==> src/rtl/uart_tx_sequencer_pkg.sv <==
// Shared types and constants for the UART transmit sequencer: FSM states,
// error-flag bit positions, default baud select and per-baud divisors.
package uart_seq_pkg;

  typedef enum logic [2:0] {
    IDLE    = 3'd0,
    WRITE   = 3'd1,
    WAIT_TX = 3'd2,
    WAIT_RX = 3'd3,
    GAP     = 3'd4,
    DRAIN   = 3'd5,
    DONE    = 3'd6
  } state_t;

  // Bit positions inside err_flags = {timeout, mismatch, ferror, perror}.
  localparam int ERR_PERROR   = 0;
  localparam int ERR_FERROR   = 1;
  localparam int ERR_MISMATCH = 2;
  localparam int ERR_TIMEOUT  = 3;

  localparam logic [2:0] BAUD_DEFAULT = 3'b111;

  // Clock divisor per baud select, used to size frame-length waits.
  localparam int unsigned BAUD_DIV [8] = '{10417, 2604, 651, 326, 163, 81, 54, 27};

  // Byte 0 is the most significant byte of the message.
  function automatic logic [7:0] msg_byte(input logic [31:0] m, input logic [1:0] idx);
    logic [7:0] b;
    case (idx)
      2'd0:    b = m[31:24];
      2'd1:    b = m[23:16];
      2'd2:    b = m[15:8];
      default: b = m[7:0];
    endcase
    return b;
  endfunction

endpackage

==> src/rtl/uart_tx_sequencer_if.sv <==
// UART-side bundle between the sequencer (master) and the transmitter/receiver pair (slave).
interface uart_tx_sequencer_if;
  logic [2:0] baud_select;
  logic       tx_en;
  logic       rx_en;
  logic       tx_wr;
  logic [7:0] tx_data;
  logic       tx_busy;
  logic [7:0] rx_data;
  logic       rx_valid;
  logic       rx_perror;
  logic       rx_ferror;

  // Write handshake: tx_wr acts as valid and stays high with tx_data stable until
  // tx_busy (the acceptance indication) is sampled high; the byte is then in flight
  // until tx_busy returns low. rx_valid/rx_perror/rx_ferror are single-cycle strobes.
  modport master (
    output baud_select, tx_en, rx_en, tx_wr, tx_data,
    input  tx_busy, rx_data, rx_valid, rx_perror, rx_ferror
  );

  modport slave (
    input  baud_select, tx_en, rx_en, tx_wr, tx_data,
    output tx_busy, rx_data, rx_valid, rx_perror, rx_ferror
  );
endinterface

==> src/rtl/uart_tx_sequencer_timer.sv <==
// Loadable down-counter shared by the phase watchdog and the inter-byte gap.
// expire is high while the count sits at zero.
module seq_timer #(
  parameter int W = 8
) (
  input  logic         clk,
  input  logic         reset,
  input  logic         load,
  input  logic [W-1:0] load_val,
  output logic         expire
);

  logic [W-1:0] cnt;

  always_ff @(posedge clk or negedge reset) begin
    if (!reset) begin
      cnt <= '0;
    end else if (load) begin
      cnt <= load_val;
    end else if (cnt != '0) begin
      cnt <= cnt - W'(1);
    end
  end

  assign expire = (cnt == '0);

endmodule

==> src/rtl/uart_tx_sequencer.sv <==
// Sends a latched 4-byte message through the UART transmitter one handshake per byte,
// checks each looped-back byte and keeps sticky error status.
module uart_tx_sequencer
  import uart_seq_pkg::*;
#(
  parameter int TIMEOUT_CYCLES = 2_000_000,
  parameter int GAP_CYCLES     = 16
) (
  input  logic        clk,
  input  logic        reset,
  input  logic        start,
  input  logic        abort,
  input  logic [31:0] msg,
  input  logic [2:0]  baud_cfg,
  uart_tx_sequencer_if.master uif,
  output logic        busy,
  output logic        done,
  output logic        aborted,
  output logic [1:0]  byte_idx,
  output logic [7:0]  err_count,
  output logic [3:0]  err_flags,
  output state_t      dbg_state
);

  localparam int TW = $clog2(TIMEOUT_CYCLES + 1);
  // Loaded with N-1 so the phase is left after exactly N sampled cycles.
  localparam logic [TW-1:0] WD_LOAD  = TW'(TIMEOUT_CYCLES - 1);
  localparam logic [TW-1:0] GAP_LOAD = TW'(GAP_CYCLES - 1);

  state_t         state, nxt;
  logic           tmr_load, tmr_expire;
  logic [TW-1:0]  tmr_val;
  logic [3:0]     flag_set;
  logic           err_inc, accept, advance, drain_end;
  logic           tx_wr_d, busy_d, done_d;
  logic           tx_wr_q;
  logic [7:0]     tx_data_q;
  logic [2:0]     baud_q;
  logic [31:0]    msg_q;

  seq_timer #(.W(TW)) u_timer (
    .clk      (clk),
    .reset    (reset),
    .load     (tmr_load),
    .load_val (tmr_val),
    .expire   (tmr_expire)
  );

  always_ff @(posedge clk or negedge reset) begin
    if (!reset) state <= IDLE;
    else        state <= nxt;
  end

  always_comb begin
    nxt       = state;
    tmr_load  = 1'b0;
    tmr_val   = WD_LOAD;
    flag_set  = '0;
    err_inc   = 1'b0;
    accept    = 1'b0;
    advance   = 1'b0;
    drain_end = 1'b0;
    unique case (state)
      IDLE: begin
        if (start && !abort) begin
          nxt      = WRITE;
          tmr_load = 1'b1;
          accept   = 1'b1;
        end
      end
      WRITE: begin
        if (abort) begin
          nxt      = DRAIN;
          tmr_load = 1'b1;
        end else if (uif.tx_busy) begin
          nxt      = WAIT_TX;
          tmr_load = 1'b1;
        end else if (tmr_expire) begin
          nxt                   = GAP;
          tmr_load              = 1'b1;
          tmr_val               = GAP_LOAD;
          flag_set[ERR_TIMEOUT] = 1'b1;
          err_inc               = 1'b1;
        end
      end
      WAIT_TX: begin
        if (abort) begin
          nxt      = DRAIN;
          tmr_load = 1'b1;
        end else if (!uif.tx_busy) begin
          nxt      = WAIT_RX;
          tmr_load = 1'b1;
        end else if (tmr_expire) begin
          nxt                   = GAP;
          tmr_load              = 1'b1;
          tmr_val               = GAP_LOAD;
          flag_set[ERR_TIMEOUT] = 1'b1;
          err_inc               = 1'b1;
        end
      end
      WAIT_RX: begin
        if (abort) begin
          nxt      = DRAIN;
          tmr_load = 1'b1;
        end else if (uif.rx_valid || uif.rx_perror || uif.rx_ferror) begin
          // Several flags may hit on the same strobe; the byte still counts once.
          nxt                    = GAP;
          tmr_load               = 1'b1;
          tmr_val                = GAP_LOAD;
          flag_set[ERR_PERROR]   = uif.rx_perror;
          flag_set[ERR_FERROR]   = uif.rx_ferror;
          flag_set[ERR_MISMATCH] = uif.rx_valid && (uif.rx_data != tx_data_q);
          err_inc                = |flag_set;
        end else if (tmr_expire) begin
          nxt                   = GAP;
          tmr_load              = 1'b1;
          tmr_val               = GAP_LOAD;
          flag_set[ERR_TIMEOUT] = 1'b1;
          err_inc               = 1'b1;
        end
      end
      GAP: begin
        if (abort) begin
          nxt      = DRAIN;
          tmr_load = 1'b1;
        end else if (tmr_expire) begin
          if (byte_idx == 2'd3) begin
            nxt = DONE;
          end else begin
            nxt      = WRITE;
            tmr_load = 1'b1;
            advance  = 1'b1;
          end
        end
      end
      DRAIN: begin
        if (!uif.tx_busy || tmr_expire) begin
          nxt                   = DONE;
          drain_end             = 1'b1;
          flag_set[ERR_TIMEOUT] = uif.tx_busy;
        end
      end
      DONE:    nxt = IDLE;
      default: nxt = IDLE;
    endcase
  end

  // Registered outputs are decoded from the state being entered.
  always_comb begin
    tx_wr_d = (nxt == WRITE);
    busy_d  = nxt inside {WRITE, WAIT_TX, WAIT_RX, GAP, DRAIN};
    done_d  = (nxt == DONE);
  end

  always_ff @(posedge clk or negedge reset) begin
    if (!reset) begin
      tx_wr_q   <= 1'b0;
      tx_data_q <= '0;
      baud_q    <= BAUD_DEFAULT;
      msg_q     <= '0;
      busy      <= 1'b0;
      done      <= 1'b0;
      aborted   <= 1'b0;
      byte_idx  <= '0;
      err_count <= '0;
      err_flags <= '0;
    end else begin
      tx_wr_q <= tx_wr_d;
      busy    <= busy_d;
      done    <= done_d;
      if (accept) begin
        msg_q     <= msg;
        baud_q    <= baud_cfg;
        tx_data_q <= msg[31:24];
        byte_idx  <= '0;
        aborted   <= 1'b0;
        err_flags <= '0;
      end else begin
        err_flags <= err_flags | flag_set;
      end
      if (advance) begin
        byte_idx  <= byte_idx + 2'd1;
        tx_data_q <= msg_byte(msg_q, byte_idx + 2'd1);
      end
      if (drain_end) aborted <= 1'b1;
      if (err_inc && (err_count != 8'hFF)) err_count <= err_count + 8'd1;
    end
  end

  assign uif.tx_wr       = tx_wr_q;
  assign uif.tx_data     = tx_data_q;
  assign uif.baud_select = baud_q;
  assign uif.tx_en       = reset;
  assign uif.rx_en       = reset;
  assign dbg_state       = state;

endmodule

==> src/flat_wrapper.sv <==
// flat-port wrapper written by rule: the top's interface ports become plain ports
module uart_tx_sequencer_flat import uart_seq_pkg::*;
#(
  parameter int TIMEOUT_CYCLES = 2_000_000,
  parameter int GAP_CYCLES     = 16
)
  (clk, reset, start, abort, msg, baud_cfg, busy, done, aborted, byte_idx, err_count, err_flags, dbg_state, uif_baud_select, uif_tx_en, uif_rx_en, uif_tx_wr, uif_tx_data, uif_tx_busy, uif_rx_data, uif_rx_valid, uif_rx_perror, uif_rx_ferror);
  uart_tx_sequencer_if uif_i ();
  input  logic clk;
  input  logic reset;
  input  logic start;
  input  logic abort;
  input  logic [31:0] msg;
  input  logic [2:0] baud_cfg;
  output logic busy;
  output logic done;
  output logic aborted;
  output logic [1:0] byte_idx;
  output logic [7:0] err_count;
  output logic [3:0] err_flags;
  output state_t dbg_state;
  output wire logic [$bits(uif_i.baud_select)-1:0] uif_baud_select;
  output wire logic [$bits(uif_i.tx_en)-1:0] uif_tx_en;
  output wire logic [$bits(uif_i.rx_en)-1:0] uif_rx_en;
  output wire logic [$bits(uif_i.tx_wr)-1:0] uif_tx_wr;
  output wire logic [$bits(uif_i.tx_data)-1:0] uif_tx_data;
  input wire logic [$bits(uif_i.tx_busy)-1:0] uif_tx_busy;
  input wire logic [$bits(uif_i.rx_data)-1:0] uif_rx_data;
  input wire logic [$bits(uif_i.rx_valid)-1:0] uif_rx_valid;
  input wire logic [$bits(uif_i.rx_perror)-1:0] uif_rx_perror;
  input wire logic [$bits(uif_i.rx_ferror)-1:0] uif_rx_ferror;
  assign uif_baud_select = uif_i.baud_select;
  assign uif_tx_en = uif_i.tx_en;
  assign uif_rx_en = uif_i.rx_en;
  assign uif_tx_wr = uif_i.tx_wr;
  assign uif_tx_data = uif_i.tx_data;
  assign uif_i.tx_busy = uif_tx_busy;
  assign uif_i.rx_data = uif_rx_data;
  assign uif_i.rx_valid = uif_rx_valid;
  assign uif_i.rx_perror = uif_rx_perror;
  assign uif_i.rx_ferror = uif_rx_ferror;
  uart_tx_sequencer #(.TIMEOUT_CYCLES(TIMEOUT_CYCLES), .GAP_CYCLES(GAP_CYCLES)) u_core (.clk(clk), .reset(reset), .start(start), .abort(abort), .msg(msg), .baud_cfg(baud_cfg), .uif(uif_i), .busy(busy), .done(done), .aborted(aborted), .byte_idx(byte_idx), .err_count(err_count), .err_flags(err_flags), .dbg_state(dbg_state));
endmodule
==> config.mk <==
export PLATFORM = asap7
export DESIGN_NAME = uart_tx_sequencer_flat
export DESIGN_NICKNAME = d
export VERILOG_FILES = /design/src/rtl/uart_tx_sequencer_pkg.sv /design/src/rtl/uart_tx_sequencer_if.sv /design/src/rtl/uart_tx_sequencer_timer.sv /design/src/rtl/uart_tx_sequencer.sv /design/src/flat_wrapper.sv
export SDC_FILE = /design/constraint.sdc
export NUM_CORES = 1
export LEC_CHECK = 0
export ABC_CLOCK_PERIOD_IN_PS = 775
export BUFFER_PORTS_ARGS = -buffer_cell BUFx2_ASAP7_75t_R
export CORE_MARGIN = 1
export CORE_UTILIZATION = 27
export CORNER = WC
export DETAILED_ROUTE_END_ITERATION = 16
export PLACE_DENSITY_LB_ADDON = 0.3
export SKIP_CTS_REPAIR_TIMING = 1
export SYNTH_ARGS = -nofsm -noshare
export SYNTH_HDL_FRONTEND = slang
export SYNTH_SLANG_ARGS = --single-unit
==> constraint.sdc <==
# times in ps, capacitances in fF
create_clock -name clk -period 775 [get_ports clk]
set_clock_uncertainty 20 [all_clocks]
set_input_delay 155 -clock clk [delete_from_list [all_inputs] [get_ports clk]]
set_output_delay 155 -clock clk [all_outputs]
set_load 0.5 [all_outputs]
==> results.py, run 1 <==
metrics = {
    "outcome": {
        "status": "finished clean",
    },
    "power": {
        "p_int_mw": 0.3023,
        "power.density_mw_per_mm2": 5544,
        "p_clk_share_pct": 13.9,
        "swShare_pct": 36.02,
        "peakVddDrop_mv": 1.912,
        "p_comb_share_pct": 48.5,
        "p_leak_nw": 810.6,
        "seq_power_share_pct": 37.6,
        "p_sw_mw": 0.1706,
    },
    "yosys": {
        "synthCells": 494,
        "synth_warnings": 1,
        "yosysSeqAreaShare_pct": 44.96,
        "ys_ff_latch": 85,
        "synth_cell_types": 39,
        "syn-cell-area_um2": 71.66,
        "syn_avg_cell_area_um2": 0.1451,
    },
    "finish": {
        "n_antenna_cell": 0,
        "area_growth_pct": 19.25,
        "final_area_um2": 85.45,
        "finalNetCount": 706,
        "final_cell_mix": "BUFx2, DFFASRHQNx1, TIEHIx1",
        "utilization_pct": 32.45,
        "drive_gt1_share_pct": 38.79,
        "mostFrequentLayoutCell": "BUFx2",
        "fin_cells": 780,
    },
    "worst_setup_path": {
        "crit_start": "u_core.byte_idx[0]$_DFFE_PN0P_",
        "worstSetupPathDepth": 3,
        "crit_chain": "BUFx2, INVx1, BUFx2",
        "critPathBufInv": 3,
        "max_stage_delay_ps": 119,
        "crit_end": "byte_idx[0]",
        "end_kind": "output port",
        "crit_fanout": 34,
        "worst-setup-path-type": "register to output port",
        "reg2reg_depth": 6,
        "cp.required_ps": 600,
        "crit_family": "buffers and inverters",
        "cp_common_cell": "BUFx2",
        "critPathSlowestCell": "BUFx2",
        "rr_endpoint": "u_core.uif.tx_data[2]$_DFFE_PN0P_",
        "worstPathArrival_ps": 438,
        "setup.worst_path.start_class": "register",
        "r2r_slack_ps": 180,
        "worstReg2RegStart": "u_core.dbg_state[2]$_DFF_PN0_",
    },
    "sta": {
        "hold_ws_ps": 38.98,
        "period_minus_slack_ps": 613.3,
        "post-route-period-util_pct": 79.14,
        "finalSetupViolCount": 0,
        "tightest_slew_ps": 239.6,
        "setup_tns_ps": 0,
        "rsz0062_at_grt": "false",
        "fmax_mhz": 1631,
        "final_hold_viol_count": 0,
        "slew_headroom_pct": 25.14,
        "report.final.slew_viol_count": 0,
    },
    "global_route": {
        "overflow": 0,
        "grtUsageTotal_pct": 5.702,
        "grt_pass1_wl_um": 2447,
        "grt_pass1_vias": 4557,
        "grt_max_degree": 44,
    },
    "cts": {
        "htree_levels": 3,
        "cts.sinks": 85,
        "root_buffer": "BUFx4",
        "clockBufferDepth": 2,
        "path_clk_slew_ps": 48,
        "cts_buffers": 9,
        "cts_tree": "done",
        "insertion_delay_ps": 99,
    },
    "route": {
        "routedWlPerCell_um": 2.008,
        "wl_m2_um": 659,
        "wl_m4_um": 118,
        "firstDrtPassIters": 4,
        "ant_nets": 0,
        "vias_per_cell": 6.285,
        "drt-total-wl_um": 1566,
        "drc": 0,
        "num_vias": 4902,
        "drt_iter0_markers": 174,
        "route.m3.wl_um": 722,
    },
    "die": {
        "die_h_um": 18.29,
        "coreArea_um2": 263.3,
        "dieArea_um2": 334.6,
        "start_util_pct": 27.21,
        "num_rows": 60,
        "ios": 85,
        "die-width_um": 18.29,
    },
    "run": {
        "maxCapViolCount": 0,
    },
    "place": {
        "hpwl_um": 1182,
        "portBuffers": 84,
        "placed_area_um2": 83.46,
        "dp.cells": 764,
        "gp_congestion": 0.5654,
    },
    "min_path": {
        "hold_path_class": "input pin to async pin",
    },
}
per-stage QoR:
step           total power, mW  setup WS (ps)
4_1_cts                 0.4772          157.5
6_report                0.4738          161.7
3_5_place_dp            0.4123          149.3
2_1_floorplan           0.3730          262.9
5_1_grt                 0.4945          137.8
3_3_place_gp            0.4122          153.7
per-layer routing:
metal	vias up	track usage, %	share of wire (%)
M2	2743	13.58	42
M5	0	1.798	4.2
M7	-	0	0
M1	1885	-	-
M6	0	0	0
M3	226	10.64	46
M4	48	2.087	7.5
flip-flops by register name (all words and copies together), names as in the netlist:
register,cells
u_core.msg_q,32
u_core.u_timer.cnt,21
u_core.err_count,8
u_core.uif.tx_data,8
u_core.err_flags,4
u_core.dbg_state,3
u_core.uif.baud_select,3
u_core.byte_idx,2
u_core.aborted,1
u_core.busy,1
u_core.done,1
u_core.uif.tx_wr,1
cell families after synthesis:
group | Yosys count | synth area share [%]
xor gates and xnor gates | 31 | 7.019
other | 1 | 0.06104
buffers and inverters | 85 | 6.816
AOI/OAI and AO/OA | 121 | 17.72
DFF | 85 | 44.96
and+or+nand+nor | 171 | 23.42
layout make-up:
| type | instances | area [um^2] |
|---|---|---|
| clock inverter | 6 | 0.8748 |
| inverter | 57 | 2.595 |
| tie | 85 | 3.718 |
| multi-input combinational | 323 | 34.51 |
| tap | 120 | 3.499 |
| fill | 1275 | 177.9 |
| sequential | 85 | 32.22 |
| clock buffer | 10 | 1.123 |
| timing repair buffer | 94 | 6.911 |
synth_stat cells (all sizes together):
library cell   n  area share (%)
AOI21          6            0.98
AO221          2            0.41
OR4            9             1.3
OA211         19             3.1
OR2            6            0.73
AOI211         3            0.73
NOR2          22             2.7
AO21          57             7.1
AOI22          1            0.20
OA31           1            0.31
AND5           6             2.0
OAI21          5            0.81
NAND2         29             3.6
XNOR2         27             6.1
NAND3          1            0.22
OR3           22             2.7
NOR3           3            0.85
INV           57             3.6
TIEHI          1           0.061
AND2          43             5.2
XOR2           4            0.90
AND3          17             2.2
OA21          25             3.6
BUF           28             3.2
DFFASRHQN     85              45
AO32           1            0.16
AO31           1            0.33
AND4          13             1.9
power by group through the flow:
| stage | sequential (mW) | clock (mW) | combinational [mW] |
|---|---|---|---|
| floorplan | 0.176 | 0 | 0.197 |
| global placement | 0.182 | 0 | 0.230 |
| detailed placement | 0.182 | 0 | 0.231 |
| CTS | 0.179 | 0.0671 | 0.231 |
| global route | 0.181 | 0.0702 | 0.243 |
| finish | 0.178 | 0.0658 | 0.230 |
how the worst min path moves through the flow:
stage / endpoint / slack, ps / cells after the start
6_report: u_core.msg_q[9]$_DFFE_PN0P_ / 39 / 1
5_1_grt: u_core.msg_q[9]$_DFFE_PN0P_ / 34 / 1
4_1_cts: u_core.msg_q[9]$_DFFE_PN0P_ / 39 / 1
3_5_place_dp: u_core.err_count[7]$_DFFE_PN0P_ / 75 / 1
3_3_place_gp: u_core.err_count[7]$_DFFE_PN0P_ / 75 / 1
2_1_floorplan: u_core.err_count[7]$_DFFE_PN0P_ / 67 / 1
worst reg2reg max path, delay by kind of cell, from the launching register on:
| kind | cells | stage delay, ps |
|---|---|---|
| buffers and inverters | 2 | 176 |
| AND/OR/NAND/NOR | 2 | 166 |
| flip-flops | 1 | 149 |
| AO/OA/AOI/OAI | 2 | 58 |
(Power assumes the default switching activity.)
==> inputs of run 2 (changes only) <==
Settings changed: ABC_AREA set to 1, ABC_CLOCK_PERIOD_IN_PS 775 to 518.
Clock period 775 ps to 518 ps, I/O delays scaled along.
==> results.py, run 2 <==
metrics = {
    "cts": {
        "path_clk_slew_ps": 50,
        "clockBufferDepth": 2,
        "insertion_delay_ps": 100,
        "htree_levels": 3,
        "cts.sinks": 85,
        "cts_buffers": 9,
        "root_buffer": "BUFx4",
        "cts_tree": "done",
    },
    "sta": {
        "tightest_slew_ps": 260.4,
        "hold_ws_ps": 6.027,
        "slew_headroom_pct": 18.62,
        "period_minus_slack_ps": 507.9,
        "fmax_mhz": 1969,
        "report.final.slew_viol_count": 0,
        "rsz0062_at_grt": "true",
        "post-route-period-util_pct": 98.05,
        "finalSetupViolCount": 0,
        "finalWorstSetupSlack_ps": 10.11,
        "final_hold_viol_count": 0,
    },
    "yosys": {
        "synth_top_area_cell": "DFFASRHQNx1",
        "ys.flop_type": "DFFASRHQNx1",
        "synthAdderAreaFrac_pct": 0,
        "synth_common_cells": "DFFASRHQNx1, NOR2x1, INVx1, AO21x1, NAND2x1",
        "yosysMostFrequentCell": "DFFASRHQNx1",
        "synth_area_leaders": "DFFASRHQNx1, NOR2x1, AO21x1, INVx1, OAI21x1",
        "syn_avg_cell_area_um2": 0.1394,
        "synthXorXnorAreaFrac_pct": 4.982,
        "yosysSeqAreaShare_pct": 43.52,
        "synth_compound_gate_area_share_pct": 18.31,
        "ys_ff_latch": 85,
        "synth_cell_types": 33,
        "synth_simple_gate_area_share_pct": 25.38,
        "synthCells": 531,
        "synth_warnings": 1,
        "synth_top_area_share_pct": 43.52,
        "synthArstFlopShare_pct": 100.0,
        "synth_comb_area_leader": "simple AND/OR/NAND/NOR gates",
        "syn-cell-area_um2": 74.04,
    },
    "finish": {
        "max_flop_register": "u_core.msg_q",
        "largestRegisters": "u_core.msg_q x32, u_core.u_timer.cnt x21",
        "area_growth_pct": 28.50,
        "finalNetCount": 825,
        "largest_reg_flops": 32,
        "mostFrequentLayoutCell": "BUFx2",
        "final_cell_mix": "BUFx2, DFFASRHQNx1, TIEHIx1",
        "n_antenna_cell": 0,
        "drive_gt1_share_pct": 36.33,
    },
    "power": {
        "p_leak_nw": 949.3,
        "power.density_mw_per_mm2": 8463,
        "peakVddDrop_mv": 3.083,
    },
    "die": {
        "num_rows": 61,
        "dieArea_um2": 344.4,
        "coreArea_um2": 272.2,
        "die-width_um": 18.56,
        "ios": 85,
        "start_util_pct": 27.20,
        "die_h_um": 18.56,
    },
    "min_path": {
        "hold_path_class": "input pin to register",
        "hold_start": "msg[15]",
        "whs_path_depth": 2,
        "min_to": "u_core.msg_q[15]$_DFFE_PN0P_",
    },
    "route": {
        "wl_m2_um": 687,
        "drt_iter0_markers": 76,
        "maxUsedRoutingLayer": "M5",
        "firstDrtPassIters": 6,
        "drt-total-wl_um": 1587,
        "ant_nets": 0,
        "num_vias": 5343,
        "vias_per_cell": 5.930,
        "wl_m4_um": 97,
        "drc": 0,
        "routedWlPerCell_um": 1.761,
        "route.m3.wl_um": 739,
    },
    "place": {
        "place_ws_ps": -11.49,
        "hpwl_um": 1203,
        "portBuffers": 84,
        "gp_congestion": 0.5645,
    },
    "global_route": {
        "overflow": 0,
        "grt_pass1_vias": 4908,
        "grtUsageTotal_pct": 5.583,
        "grt_pass1_wl_um": 2478,
        "grt_max_degree": 45,
    },
    "worst_setup_path": {
        "rr_endpoint": "u_core.u_timer.cnt[6]$_DFFE_PN0P_",
        "worstPathArrival_ps": 554,
        "crit_fanout": 8,
        "r2r_slack_ps": 10,
        "setup.worst_path.start_class": "register",
        "reg2reg_depth": 11,
        "cp.required_ps": 564,
        "worst-setup-path-type": "register to register",
        "end_kind": "register",
        "worstReg2RegStart": "u_core.u_timer.cnt[9]$_DFFE_PN0P_",
    },
    "run": {
        "maxCapViolCount": 0,
    },
    "outcome": {
        "status": "finished clean",
    },
}
[run 2: per-stage QoR]
step                      total power [mW]  instances  cell area, um^2  TNS (ps)  util (%)
final                               0.8051        901            95.13         0     34.96
after global routing                0.8420        901            95.13    -92.54     34.96
after CTS                           0.7983        870            92.26    -157.5     33.90
after detailed placement            0.6986        854            89.67    -70.51     32.95
after global placement              0.6988        854            89.67         0     32.95
after floorplan                     0.6082        615            77.71    -219.9         -
[run 2: where the power goes]
group / total (mW) / switching [mW] / internal [mW]
Combinational: 0.410 / 0.195 / 0.214
Clock: 0.0998 / 0.0658 / 0.0340
Sequential: 0.296 / 0.0536 / 0.242
Total: 0.805 / 0.314 / 0.490
[run 2: critical path, cell delays in order (launching register included)]
cell and delay [ps]:
DFFASRHQNx1 100, NAND2x1 25, NOR2x1 33, NAND2x2 29, NOR2x2 33, NAND2x2 29
BUFx3 35, OAI21x1 19, NOR2x1 22, AOI21x1 38, NOR3x2 58, AOI21x1 30
[run 2: final cells by class]
| type | count | area [um^2] |
|---|---|---|
| multi-input cells | 348 | 36.48 |
| fillers | 1385 | 177.0 |
| clock buffers | 9 | 0.9185 |
| clock inverters | 7 | 1.677 |
| repair buffers | 172 | 13.21 |
| tie cells | 85 | 3.718 |
| inverters | 73 | 3.353 |
| well taps | 122 | 3.558 |
| flip-flops and latches | 85 | 32.22 |
[run 2: worst max path at each step]
stage	startpoint	to	slack, ps	cells past startpoint
2_1_floorplan	u_core.u_timer.cnt[2]$_DFFE_PN0P_	u_core.uif.tx_data[0]$_DFFE_PN0P_	-11	11
3_3_place_gp	u_core.u_timer.cnt[8]$_DFFE_PN0P_	u_core.u_timer.cnt[19]$_DFFE_PN0P_	0.8	10
3_5_place_dp	u_core.u_timer.cnt[8]$_DFFE_PN0P_	u_core.u_timer.cnt[10]$_DFFE_PN0P_	-11	10
4_1_cts	u_core.u_timer.cnt[8]$_DFFE_PN0P_	u_core.u_timer.cnt[6]$_DFFE_PN0P_	-21	10
5_1_grt	u_core.u_timer.cnt[8]$_DFFE_PN0P_	u_core.u_timer.cnt[6]$_DFFE_PN0P_	-10	11
6_report	u_core.u_timer.cnt[9]$_DFFE_PN0P_	u_core.u_timer.cnt[6]$_DFFE_PN0P_	10	11
[run 2: cells by family (layout without fill, tap and decap cells)]
group / after synthesis / in the layout
AND/OR/NAND/NOR: 192 / 193
AO/OA/AOI/OAI: 132 / 132
buffers and inverters: 98 / 261
flip-flops: 85 / 85
XOR/XNOR: 23 / 23
other: 1 / 85
[run 2: metal layers]
layer | vias to the layer above | GRT usage (%)
M7 | - | 0
M6 | 0 | 0
M5 | 0 | 1.821
M4 | 67 | 1.466
M3 | 214 | 10.59
M2 | 2956 | 13.58
M1 | 2106 | -
